### src/rtl/mux4_rr_arbiter_if.sv
// Request/grant bundle between four requesters and the round-robin arbiter
// that steers a shared 4:1 mux.
interface mux4_rr_arbiter_if;
   logic [3:0] req;
   logic [3:0] gnt;
   logic       s1;
   logic       s0;
   logic       valid;
   logic       preempt;

   // Requester side: raises req, observes grant and mux select.
   modport master (
      output req,
      input  gnt, s1, s0, valid, preempt
   );

   // Arbiter side: samples req, drives grant and mux select.
   modport slave (
      input  req,
      output gnt, s1, s0, valid, preempt
   );
endinterface

### src/rtl/mux4_rr_arbiter.sv
// Four-way round-robin arbiter with bounded ownership. Grants are registered,
// the mux select only moves on the edge that starts a new grant, and every
// ownership change passes through a one-cycle dead SWITCH state.
module mux4_rr_arbiter #(
   parameter int MAX_HOLD = 8,
   parameter int CNT_W    = 4
) (
   input logic              clk,
   input logic              rst_n,
   mux4_rr_arbiter_if.slave bus
);

   typedef enum logic [1:0] {
      S_IDLE   = 2'd0,
      S_GRANT  = 2'd1,
      S_SWITCH = 2'd2
   } state_t;

   state_t           state_q, state_d;
   logic [1:0]       ptr_q, ptr_d;
   logic [CNT_W-1:0] hold_q, hold_d;
   logic [3:0]       gnt_q, gnt_d;
   logic [1:0]       sel_q, sel_d;
   logic             valid_q, valid_d;
   logic             preempt_q, preempt_d;

   logic             found;
   logic [1:0]       pick;

   // Find the first requesting index, starting at ptr and wrapping mod 4.
   always_comb begin
      // NOTE: every variable written here gets a default first, so no path
      // leaves it unassigned and no latch is inferred.
      found = 1'b0;
      pick  = ptr_q;
      for (int k = 0; k < 4; k++) begin
         if (!found && bus.req[ptr_q + 2'(k)]) begin
            found = 1'b1;
            pick  = ptr_q + 2'(k);
         end
      end
   end

   // Next-state and next-output decode; the owner is the current select.
   always_comb begin
      state_d   = state_q;
      ptr_d     = ptr_q;
      hold_d    = hold_q;
      gnt_d     = gnt_q;
      sel_d     = sel_q;
      valid_d   = valid_q;
      preempt_d = 1'b0;
      case (state_q)
         S_IDLE, S_SWITCH: begin
            if (found) begin
               state_d = S_GRANT;
               gnt_d   = 4'(1) << pick;
               sel_d   = pick;
               valid_d = 1'b1;
               hold_d  = CNT_W'(1);
            end else begin
               // Select keeps pointing at the last owner while idle.
               state_d = S_IDLE;
               gnt_d   = 4'b0000;
               valid_d = 1'b0;
               hold_d  = '0;
            end
         end
         S_GRANT: begin
            if (!bus.req[sel_q] || hold_q >= CNT_W'(MAX_HOLD)) begin
               // Release or timeout: drop the grant and rotate priority.
               state_d   = S_SWITCH;
               gnt_d     = 4'b0000;
               valid_d   = 1'b0;
               ptr_d     = sel_q + 2'd1;
               hold_d    = '0;
               preempt_d = bus.req[sel_q];
            end else begin
               hold_d = hold_q + CNT_W'(1);
            end
         end
         default: begin
            state_d = S_IDLE;
            gnt_d   = 4'b0000;
            valid_d = 1'b0;
            hold_d  = '0;
         end
      endcase
   end

   // State and output registers; reset clears everything including history.
   always_ff @(posedge clk or negedge rst_n) begin
      if (!rst_n) begin
         state_q   <= S_IDLE;
         ptr_q     <= 2'd0;
         hold_q    <= '0;
         gnt_q     <= 4'b0000;
         sel_q     <= 2'd0;
         valid_q   <= 1'b0;
         preempt_q <= 1'b0;
      end else begin
         // NOTE: non-blocking assignments so every register samples the
         // pre-edge values regardless of statement order.
         state_q   <= state_d;
         ptr_q     <= ptr_d;
         hold_q    <= hold_d;
         gnt_q     <= gnt_d;
         sel_q     <= sel_d;
         valid_q   <= valid_d;
         preempt_q <= preempt_d;
      end
   end

   assign bus.gnt     = gnt_q;
   assign bus.s1      = sel_q[1];
   assign bus.s0      = sel_q[0];
   assign bus.valid   = valid_q;
   assign bus.preempt = preempt_q;

endmodule

### src/flat_wrapper.sv
// flat-port wrapper written by rule: the top's interface ports become plain ports
module mux4_rr_arbiter_flat 
#(
   parameter int MAX_HOLD = 8,
   parameter int CNT_W    = 4
)
  (clk, rst_n, bus_req, bus_gnt, bus_s1, bus_s0, bus_valid, bus_preempt);
  mux4_rr_arbiter_if bus_i ();
  input logic clk;
  input logic rst_n;
  input wire logic [$bits(bus_i.req)-1:0] bus_req;
  output wire logic [$bits(bus_i.gnt)-1:0] bus_gnt;
  output wire logic [$bits(bus_i.s1)-1:0] bus_s1;
  output wire logic [$bits(bus_i.s0)-1:0] bus_s0;
  output wire logic [$bits(bus_i.valid)-1:0] bus_valid;
  output wire logic [$bits(bus_i.preempt)-1:0] bus_preempt;
  assign bus_i.req = bus_req;
  assign bus_gnt = bus_i.gnt;
  assign bus_s1 = bus_i.s1;
  assign bus_s0 = bus_i.s0;
  assign bus_valid = bus_i.valid;
  assign bus_preempt = bus_i.preempt;
  mux4_rr_arbiter #(.MAX_HOLD(MAX_HOLD), .CNT_W(CNT_W)) u_core (.clk(clk), .rst_n(rst_n), .bus(bus_i));
endmodule
### config.mk
export PLATFORM = ihp-sg13g2
export DESIGN_NAME = mux4_rr_arbiter_flat
export DESIGN_NICKNAME = d
export VERILOG_FILES = /design/src/rtl/mux4_rr_arbiter_if.sv /design/src/rtl/mux4_rr_arbiter.sv /design/src/flat_wrapper.sv
export SDC_FILE = /design/constraint.sdc
export NUM_CORES = 1
export LEC_CHECK = 0
export BUFFER_PORTS_ARGS = -buffer_cell sg13g2_buf_4
export CORE_AREA = 25 25 88 91
export CTS_BUF_LIST = sg13g2_buf_8
export DETAILED_ROUTE_END_ITERATION = 7
export DIE_AREA = 0 0 113 116
export PLACE_DENSITY = 0.5
export SLEW_MARGIN = 20
export SYNTH_ARGS = -nofsm -noshare
export SYNTH_HDL_FRONTEND = slang
export SYNTH_SLANG_ARGS = --single-unit
### constraint.sdc
create_clock -name clk -period 1.53 [get_ports clk]
set_clock_uncertainty 0.2 [all_clocks]
set_input_delay 0.306 -clock clk [delete_from_list [all_inputs] [get_ports clk]]
set_output_delay 0.306 -clock clk [all_outputs]
set_load 0.01 [all_outputs]
==> impl_metrics.env, run 1 <==
export IMPL_status="finished clean"
export IMPL_cts_resized=0
export IMPL_ant_nets=0
export IMPL_swShare_pct=23.9
export IMPL_r2r_start="u_core.sel_q[0]"
export IMPL_clkSinkCount=15
export IMPL_hp_start="u_core.bus.gnt[3]"
export IMPL_place_hpwl_mm=1.71
export IMPL_yosysWarnings=1
export IMPL_min_path_cells=2
export IMPL_clock_latency_ns=0.14
export IMPL_relSlewSlack_pct=91.1
export IMPL_io_pins=14
export IMPL_die_h_um=116
export IMPL_path_cells="mux4_1, nor2b_2, nor2_1, nor2_1, a21oi_1"
export IMPL_grt_pass1_vias=579
export IMPL_max_stage_delay_ns=0.27
export IMPL_wl_metal4_um=5
export IMPL_tightestPinTransition_ns=0.223
export IMPL_period_share_pct=81.0
export IMPL_hold_viol=0
export IMPL_drt_iter0_markers=46
export IMPL_final_cells=91
export IMPL_die_area_um2=13100
export IMPL_place_inst=85
export IMPL_core_area_um2=4010
export IMPL_ys_ff_latch=15
export IMPL_synth_commonest_cells="15 x dfrbpq_1, 8 x nor2_1, 6 x a21oi_1, 6 x nand2_1, 5 x o21ai_1"
export IMPL_p_int_uw=1240
export IMPL_n_fill_cell=251
export IMPL_gr_usage_all_layers_pct=2.74
export IMPL_synth_top_cell_by_area="dfrbpq_1"
export IMPL_regArea_um2=735
export IMPL_wl_per_cell_um=24.2
export IMPL_die_w_um=113
export IMPL_synth_most_common_cell="dfrbpq_1"
export IMPL_metal3_length_mm=1.04
export IMPL_numCtsBuffers=5
export IMPL_power_frac_clock_pct=21.5
export IMPL_clockBufferDepth=2
export IMPL_yosysSeqAreaShare_pct=57.6
export IMPL_finalSetupViolations=0
export IMPL_tritoncts="built"
export IMPL_irDropWorstVdd_mv=6.90
export IMPL_cellLeakagePower_uw=0.161
export IMPL_start_util_pct=31.8
export IMPL_r2r_end="u_core.ptr_q[1]"
export IMPL_total_power_uw=1630
export IMPL_place_congestion=0.491
export IMPL_vias=561
export IMPL_fmax_ghz=0.807
export IMPL_critical_path_class="flop to flop"
export IMPL_numPortBuffers=13
export IMPL_cts_hold_buf=0
export IMPL_seqPwrFrac_pct=51.6
export IMPL_regToRegSetupSlack_ns=0.29
export IMPL_power_density_nw_per_um2=1020
export IMPL_multi_input_area_um2=519
export IMPL_worstPathArrival_ns=1.05
export IMPL_synth_top_cell_area_share_pct=57.6
export IMPL_ys_types=18
export IMPL_grt_max_degree=9
export IMPL_syn_num_nets=77
export IMPL_p_comb_share_pct=26.9
export IMPL_rsz0062_at_grt="no"
export IMPL_crit_top_cell="nor2_1"
export IMPL_r2r_cells=5
export IMPL_finalMaxSlewViolations=0
export IMPL_drc=0
export IMPL_cp_end_kind="flop"
export IMPL_drtPass1Iterations=4
export IMPL_area_delta_synth_final_pct=25.0
export IMPL_root_buffer="buf_8"
export IMPL_slowest_stage="mux4_1"
export IMPL_maxCapViolCount=0
export IMPL_hold_end="u_core.bus.gnt[3]"
export IMPL_grt_pass1_wl_mm=3.77
export IMPL_grt_overflow_total=0
export IMPL_num_rows=17
export IMPL_postSynthAreaPerCell_um2=18.0
export IMPL_syn_area_um2=1280
export IMPL_drv_fanout=0
export IMPL_start_kind="flop"
export IMPL_finalSetupTns_ns=0
export IMPL_drive_gt1_share_pct=22.0
export IMPL_synth_cells=71
export IMPL_worstHoldPathType="flop to flop"
export IMPL_synthTopCellsByArea="dfrbpq_1 58%, nor2_1 4.6%, a21oi_1 4.3%"
export IMPL_n_tap_cell=0
export IMPL_ys_flop_type="dfrbpq_1"
export IMPL_wl_metal2_mm=1.16
export IMPL_post_route_min_period_ns=1.24
export IMPL_clkSlewWorstSetupHoldPaths_ns=0.02
export IMPL_drt_wl_total_mm=2.20
export IMPL_n_antenna_cell=0
export IMPL_via_per_inst=6.16
export IMPL_switching_power_uw=390
export IMPL_h_tree_depth=2
export IMPL_crit_required_ns=1.34
export IMPL_num_nets_final=98
export IMPL_antenna_found_initial=0
export IMPL_cp_max_fo=6
export IMPL_pre_cts_slack_ns=0.206
export IMPL_setup_slack_ns=0.291
export IMPL_postCtsSetupBuffers=0
cells by family after synthesis:
family                    Yosys count  synth area share (%)
DFF                                15                  57.6
muxes                               1                  2.99
and+or+nand+nor                    31                  20.8
buffers and inverters               4                  1.71
xor gates and xnor gates            3                  3.41
AOI/OAI and AO/OA                  17                  13.5
power groups by stage:
| stage | registers (uW) | logic (uW) | clock network, uW |
|---|---|---|---|
| final | 839 | 439 | 350 |
| after global routing | 864 | 501 | 376 |
| after CTS | 842 | 453 | 359 |
| after detailed placement | 845 | 448 | 0 |
| after global placement | 847 | 451 | 0 |
| after floorplan | 841 | 252 | 0 |
flip-flops by register name, summed over array words and instances, names as in the netlist:
register,count
u_core.bus.gnt,4
u_core.state_q,2
u_core.bus.preempt,1
u_core.ptr_q,2
u_core.sel_q,2
u_core.hold_q,4
metrics by stage:
| stage | util (%) | hold WS (ns) | cell area [um^2] |
|---|---|---|---|
| CTS | 39.8 | 0.0873 | 1590 |
| global placement | 36.7 | 0.0775 | 1470 |
| detailed placement | 36.7 | 0.0801 | 1470 |
| floorplan | - | 0.0698 | 1280 |
| global route | 39.8 | 0.105 | 1590 |
| finish | 39.8 | 0.0810 | 1590 |
cell usage in the layout, fill, tap and decap left out, drive strengths merged:
master / instances
a21o: 4
a21oi: 6
a22oi: 2
and2: 3
buf: 19
dfrbpq: 15
inv: 5
mux4: 1
nand2: 6
nand2b: 3
nand3: 1
nor2: 8
nor2b: 5
nor3: 2
nor4: 1
o21ai: 5
or2: 2
xnor2: 3
worst max-delay path by stage:
stage | start | to | slack [ns] | depth (start not counted)
finish | u_core.sel_q[0] | u_core.ptr_q[1] | 0.29 | 5
global route | u_core.sel_q[0] | u_core.ptr_q[1] | 0.14 | 5
CTS | u_core.sel_q[0] | u_core.ptr_q[1] | 0.27 | 5
detailed placement | bus_req[0] | u_core.bus.gnt[2] | 0.21 | 6
global placement | bus_req[2] | u_core.bus.gnt[3] | 0.19 | 6
floorplan | bus_req[2] | u_core.bus.gnt[0] | 0.36 | 5
area by class of cell:
type | instances | area share (%)
flip-flops and latches | 15 | 46.1
multi-input cells | 52 | 32.5
repair buffers | 14 | 12.3
clock buffers | 5 | 7.39
inverters | 4 | 1.37
clock inverters | 1 | 0.341
layer usage:
metal | GRT usage [%] | vias up | share of wire [%]
Metal2 | 6.58 | 262 | 53
Metal4 | 0 | 0 | 0.23
Metal3 | 4.56 | 4 | 47
Metal1 | - | 295 | -
Metal5 | 0 | - | 0
worst max-delay path, delay by kind of cell (launching register included):
| kind | cells | cell delay, ns |
|---|---|---|
| muxes | 1 | 0.27 |
| DFF | 1 | 0.25 |
| AOI/OAI and AO/OA | 1 | 0.06 |
| and+or+nand+nor | 3 | 0.34 |
Power figures use the tool's default switching activity.
==> run 2, diff against run 1 <==
ABC_AREA = 1   (was default)
PLACE_DENSITY = 0.6   (was 0.5)
clock period = 1.3 ns   (was 1.53 ns; I/O delays follow)
==> impl_metrics.env, run 2 <==
export IMPL_numPortBuffers=13
export IMPL_fmax_ghz=0.673
export IMPL_cp_end_kind="flop"
export IMPL_num_nets_final=184
export IMPL_synth_top_cell_by_area="dfrbpq_1"
export IMPL_hold_viol=0
export IMPL_ant_nets=0
export IMPL_most_common_layout_cells="32 x buf_1, 28 x nand2_2, 25 x nand2_1"
export IMPL_ys_ff_latch=15
export IMPL_rsz0062_at_grt="yes"
export IMPL_slowest_stage="dfrbpq_2"
export IMPL_die_h_um=116
export IMPL_critPathBufInv=2
export IMPL_drt_iter0_markers=29
export IMPL_grt_max_degree=9
export IMPL_period_share_pct=114
export IMPL_r2r_cells=12
export IMPL_h_tree_depth=2
export IMPL_io_pins=14
export IMPL_core_area_um2=4010
export IMPL_drv_fanout=0
export IMPL_regToRegSetupSlack_ns=-0.19
export IMPL_r2r_end="u_core.bus.gnt[0]"
export IMPL_hold_end="u_core.hold_q[2]"
export IMPL_crit_top_cell="nand2_2"
export IMPL_ys_types=21
export IMPL_cp_max_fo=7
export IMPL_final_common_cell="buf_1"
export IMPL_tightestPinTransition_ns=0.158
export IMPL_min_path_cells=1
export IMPL_hp_start="u_core.hold_q[2]"
export IMPL_crit_required_ns=1.12
export IMPL_drt_wl_total_mm=3.15
export IMPL_tritoncts="built"
export IMPL_worstPathArrival_ns=1.31
export IMPL_post_dp_cell_area_um2=1990
export IMPL_area_delta_synth_final_pct=46.2
export IMPL_num_rows=17
export IMPL_timing_hold_ws_ns=0.0886
export IMPL_setup_slack_ns=-0.186
export IMPL_die_w_um=113
export IMPL_post_route_min_period_ns=1.49
export IMPL_yosysSeqAreaShare_pct=44.8
export IMPL_synth_cells=120
export IMPL_synthTopCellsByArea="dfrbpq_1 45%, nand2_1 22%, nand3_1 5.5%"
export IMPL_vias=892
export IMPL_numCtsBuffers=5
export IMPL_clkSlewWorstSetupHoldPaths_ns=0.02
export IMPL_ys_flop_type="dfrbpq_1"
export IMPL_syn_area_um2=1640
export IMPL_violations="negative setup slack"
export IMPL_finalSetupViolations=8
export IMPL_place_congestion=0.499
export IMPL_worstHoldPathType="flop to flop"
export IMPL_antenna_found_initial=0
export IMPL_maxCapViolCount=0
export IMPL_grt_overflow_total=0
export IMPL_clkSinkCount=15
export IMPL_synth_top_cell_area_share_pct=44.8
export IMPL_clockBufferDepth=2
export IMPL_grt_pass1_vias=844
export IMPL_yosysWarnings=1
export IMPL_via_per_inst=4.98
export IMPL_grt_pass1_wl_mm=4.74
export IMPL_synth_commonest_cells="50 x nand2_1, 15 x dfrbpq_1, 10 x inv_1, 10 x nand3_1, 8 x o21ai_1"
export IMPL_critical_path_class="flop to flop"
export IMPL_start_kind="flop"
export IMPL_syn_num_nets=126
export IMPL_path_cells="buf_1, xnor2_1, nand2_2, nand2_2, nor2_2, nand3_1, buf_4, nand3_1, nand2_2, nor2b_2, nand2_2, nand2_2"
export IMPL_root_buffer="buf_8"
export IMPL_finalMaxSlewViolations=0
export IMPL_start_util_pct=41.0
export IMPL_drc=0
export IMPL_gr_usage_all_layers_pct=3.24
export IMPL_postSynthAreaPerCell_um2=13.7
export IMPL_drive_gt1_share_pct=39.7
export IMPL_r2r_start="u_core.ptr_q[0]"
export IMPL_drtPass1Iterations=4
export IMPL_n_tap_cell=0
export IMPL_place_hpwl_mm=2.33
export IMPL_relSlewSlack_pct=93.7
export IMPL_die_area_um2=13100
export IMPL_cp_top_family="simple AND/OR/NAND/NOR gates"
export IMPL_wl_per_cell_um=17.6
export IMPL_clock_latency_ns=0.14
export IMPL_status="finished, violations left"
export IMPL_finalInstanceArea_um2=2400
export IMPL_synth_most_common_cell="nand2_1"
export IMPL_max_stage_delay_ns=0.23
export IMPL_n_antenna_cell=0
==> run 2: kinds of logic (layout without fill, tap and decap cells) <==
family          count (synthesis)  after routing  synth area share, %
flops                          15             15                 44.8
buf+inv                        13             72                 7.96
simple gates                   78             78                 38.6
compound gates                 11             11                 6.08
xor+xnor                        3              3                 2.65
==> run 2: area by class of cell <==
class                   instances  area (um^2)
repair buffers                 53          552
clock buffers                   5          118
fillers                       218         1610
flip-flops and latches         15          740
inverters                      11         72.6
clock inverters                 3         16.3
multi-input cells              92          902
==> run 2: worst reg2reg max path, stage delays in order, from the launching register on <==
cell and delay (ns):
dfrbpq_2 0.23, buf_1 0.09, xnor2_1 0.12, nand2_2 0.05, nand2_2 0.07, nor2_2 0.09
nand3_1 0.12, buf_4 0.12, nand3_1 0.05, nand2_2 0.07, nor2b_2 0.09, nand2_2 0.06
nand2_2 0.03
==> run 2: how the worst max path moves through the flow <==
stage | from | to | cells after the start
6_report | u_core.ptr_q[0] | u_core.bus.gnt[0] | 12
5_1_grt | u_core.ptr_q[0] | u_core.bus.gnt[0] | 12
4_1_cts | u_core.ptr_q[0] | u_core.bus.gnt[1] | 13
3_5_place_dp | bus_req[0] | u_core.bus.gnt[0] | 12
3_3_place_gp | bus_req[0] | u_core.bus.gnt[0] | 12
2_1_floorplan | u_core.ptr_q[0] | u_core.bus.gnt[0] | 11
==> run 2: metal layers <==
metal | track usage [%] | routed length, um
Metal5 | 0 | 0
Metal4 | 0 | 52
Metal3 | 5.68 | 1410
Metal2 | 7.42 | 1690
==> run 2: stage by stage <==
step / setup slack [ns] / util [%] / cells / setup TNS [ns]
after floorplan: -0.0143 / - / 120 / -0.0277
after global placement: -0.189 / 49.5 / 159 / -1.24
after detailed placement: -0.222 / 49.5 / 159 / -1.71
after CTS: -0.119 / 54.6 / 171 / -0.739
after global routing: -0.283 / 59.9 / 179 / -1.86
final: -0.186 / 59.9 / 179 / -1.12
==> run 2: repair_timing <==
item                                    in CTS  in global routing
setup buffers                                4                  9
hold buffers                                 0                  0
gates resized for setup                     10                 35
pin swaps                                    7                 14
endpoints found under the setup margin      10                 14
Power of run 2 is left out: the tool's default activity adds up to more than one toggle a clock period on the data nets, which glitch-free logic cannot reach.
==> run 3, diff against run 2 <==
ABC_AREA = 0   (was 1)
PLACE_DENSITY = 0.5   (was 0.6)
==> impl_metrics.env, run 3 (synthesis gave the netlist of run 1 again) <==
export IMPL_finalMaxSlewViolations=0
export IMPL_clkSinkCount=15
export IMPL_status="finished clean"
export IMPL_vias=562
export IMPL_hold_viol=0
export IMPL_metal3_length_mm=1.06
export IMPL_die_area_um2=13100
export IMPL_drv_fanout=0
export IMPL_die_w_um=113
export IMPL_ant_nets=0
export IMPL_via_per_inst=5.92
export IMPL_finalInstanceArea_um2=1630
export IMPL_period_share_pct=90.7
export IMPL_max_stage_delay_ns=0.24
export IMPL_clock_latency_ns=0.14
export IMPL_post_dp_cell_area_um2=1500
export IMPL_wl_metal4_um=23
export IMPL_drive_gt1_share_pct=22.1
export IMPL_grt_pass1_vias=613
export IMPL_clkSlewWorstSetupHoldPaths_ns=0.02
export IMPL_most_common_layout_cells="15 x dfrbpq_1, 13 x buf_4, 8 x nor2_1"
export IMPL_wl_per_cell_um=24.0
export IMPL_power_density_nw_per_um2=1200
export IMPL_gr_usage_all_layers_pct=2.79
export IMPL_drt_wl_total_mm=2.28
export IMPL_area_delta_synth_final_pct=27.5
export IMPL_crit_required_ns=1.11
export IMPL_timing_hold_ws_ns=0.0816
export IMPL_place_inst=89
export IMPL_start_util_pct=31.8
export IMPL_tritoncts="built"
export IMPL_drt_iter0_markers=35
export IMPL_drc=0
export IMPL_rsz0062_at_grt="no"
export IMPL_finalSetupViolations=0
export IMPL_cts_hold_buf=0
export IMPL_die_h_um=116
export IMPL_drtPass1Iterations=4
export IMPL_h_tree_depth=2
export IMPL_antenna_found_initial=0
export IMPL_grt_pass1_wl_mm=3.87
export IMPL_cts_resized=0
export IMPL_core_area_um2=4010
export IMPL_num_nets_final=102
export IMPL_n_antenna_cell=0
export IMPL_numCtsBuffers=5
export IMPL_numPortBuffers=13
export IMPL_path_cells="mux4_1, nor2b_2, nor2_1, nor2_1, a21oi_1"
export IMPL_maxCapViolCount=0
export IMPL_grt_max_degree=9
export IMPL_worstPathArrival_ns=0.99
export IMPL_clockBufferDepth=2
export IMPL_postCtsSetupBuffers=0
export IMPL_irDropWorstVdd_mv=7.18
export IMPL_relSlewSlack_pct=91.8
export IMPL_num_rows=17
export IMPL_critical_path_class="flop to flop"
export IMPL_tightestPinTransition_ns=0.205
export IMPL_root_buffer="buf_8"
export IMPL_post_route_min_period_ns=1.18
export IMPL_place_congestion=0.490
export IMPL_final_common_cell="dfrbpq_1"
export IMPL_wl_metal2_mm=1.19
export IMPL_cp_end_kind="flop"
export IMPL_crit_top_cell="nor2_1"
export IMPL_n_tap_cell=0
export IMPL_final_cells=95
export IMPL_start_kind="flop"
export IMPL_io_pins=14
export IMPL_cellLeakagePower_uw=0.159
export IMPL_slowest_stage="mux4_1"
export IMPL_finalSetupTns_ns=0
export IMPL_worstHoldPathType="flop to flop"
export IMPL_cp_max_fo=6
export IMPL_place_hpwl_mm=1.82
export IMPL_grt_overflow_total=0
export IMPL_fmax_ghz=0.848
==> run 3: changes by cell type in the layout (fill, tap and decap cells not counted), moves of 4 or more <==
cell,before,now
buf_8,9,5
inv_2,4,0
nand2_2,28,0
nand3_1,10,1
buf_1,32,4
a21o_1,0,4
nand2_1,25,6
inv_1,9,5
a21oi_1,2,6
nor2_1,2,8
==> run 3: cell type report <==
class | instances | area (um^2)
multi-input combinational | 52 | 519
clock buffer | 5 | 118
clock inverter | 1 | 5.44
sequential | 15 | 735
fill | 251 | 2380
inverter | 4 | 21.8
timing repair buffer | 18 | 227
==> run 3: power by group <==
part	internal (uW)	switching (uW)
sequential	887	81.6
clock	284	129
combinational	303	261
==> run 3: final timing paths <==
check	cells past startpoint	from	slack, ns	to
worst max-delay path	5	u_core.sel_q[0]	0.12	u_core.ptr_q[0]
worst min-delay path	2	u_core.bus.gnt[3]	0.08	u_core.bus.gnt[3]
worst max register to register	5	u_core.sel_q[0]	0.12	u_core.ptr_q[0]
worst min register to register	2	u_core.bus.gnt[3]	0.08	u_core.bus.gnt[3]
max in group asynchronous	2	rst_n	0.56	u_core.bus.gnt[3]
min in group asynchronous	1	rst_n	0.14	u_core.state_q[0]
==> run 3: worst max-delay path: cells and delay by family, from the launching register on <==
family             cells  cell delay, ns
muxes                  1            0.24
and+or+nand+nor        3            0.35
DFF                    1            0.20
AOI/OAI and AO/OA      1            0.07
==> run 3: per-layer routing <==
| layer | track usage (%) | vias to the layer above | part of all wire, % |
|---|---|---|---|
| Metal2 | 6.79 | 251 | 52 |
| Metal1 | - | 307 | - |
| Metal5 | 0 | - | 0 |
| Metal4 | 0 | 0 | 1.0 |
| Metal3 | 4.59 | 4 | 47 |
==> run 3: stage by stage <==
step	util [%]	power, uW	setup WS, ns
2_1_floorplan	-	1290	0.138
3_3_place_gp	37.5	1550	0.00406
3_5_place_dp	37.5	1550	0.00941
4_1_cts	40.5	1970	0.127
5_1_grt	40.5	2070	0.0396
6_report	40.5	1950	0.121
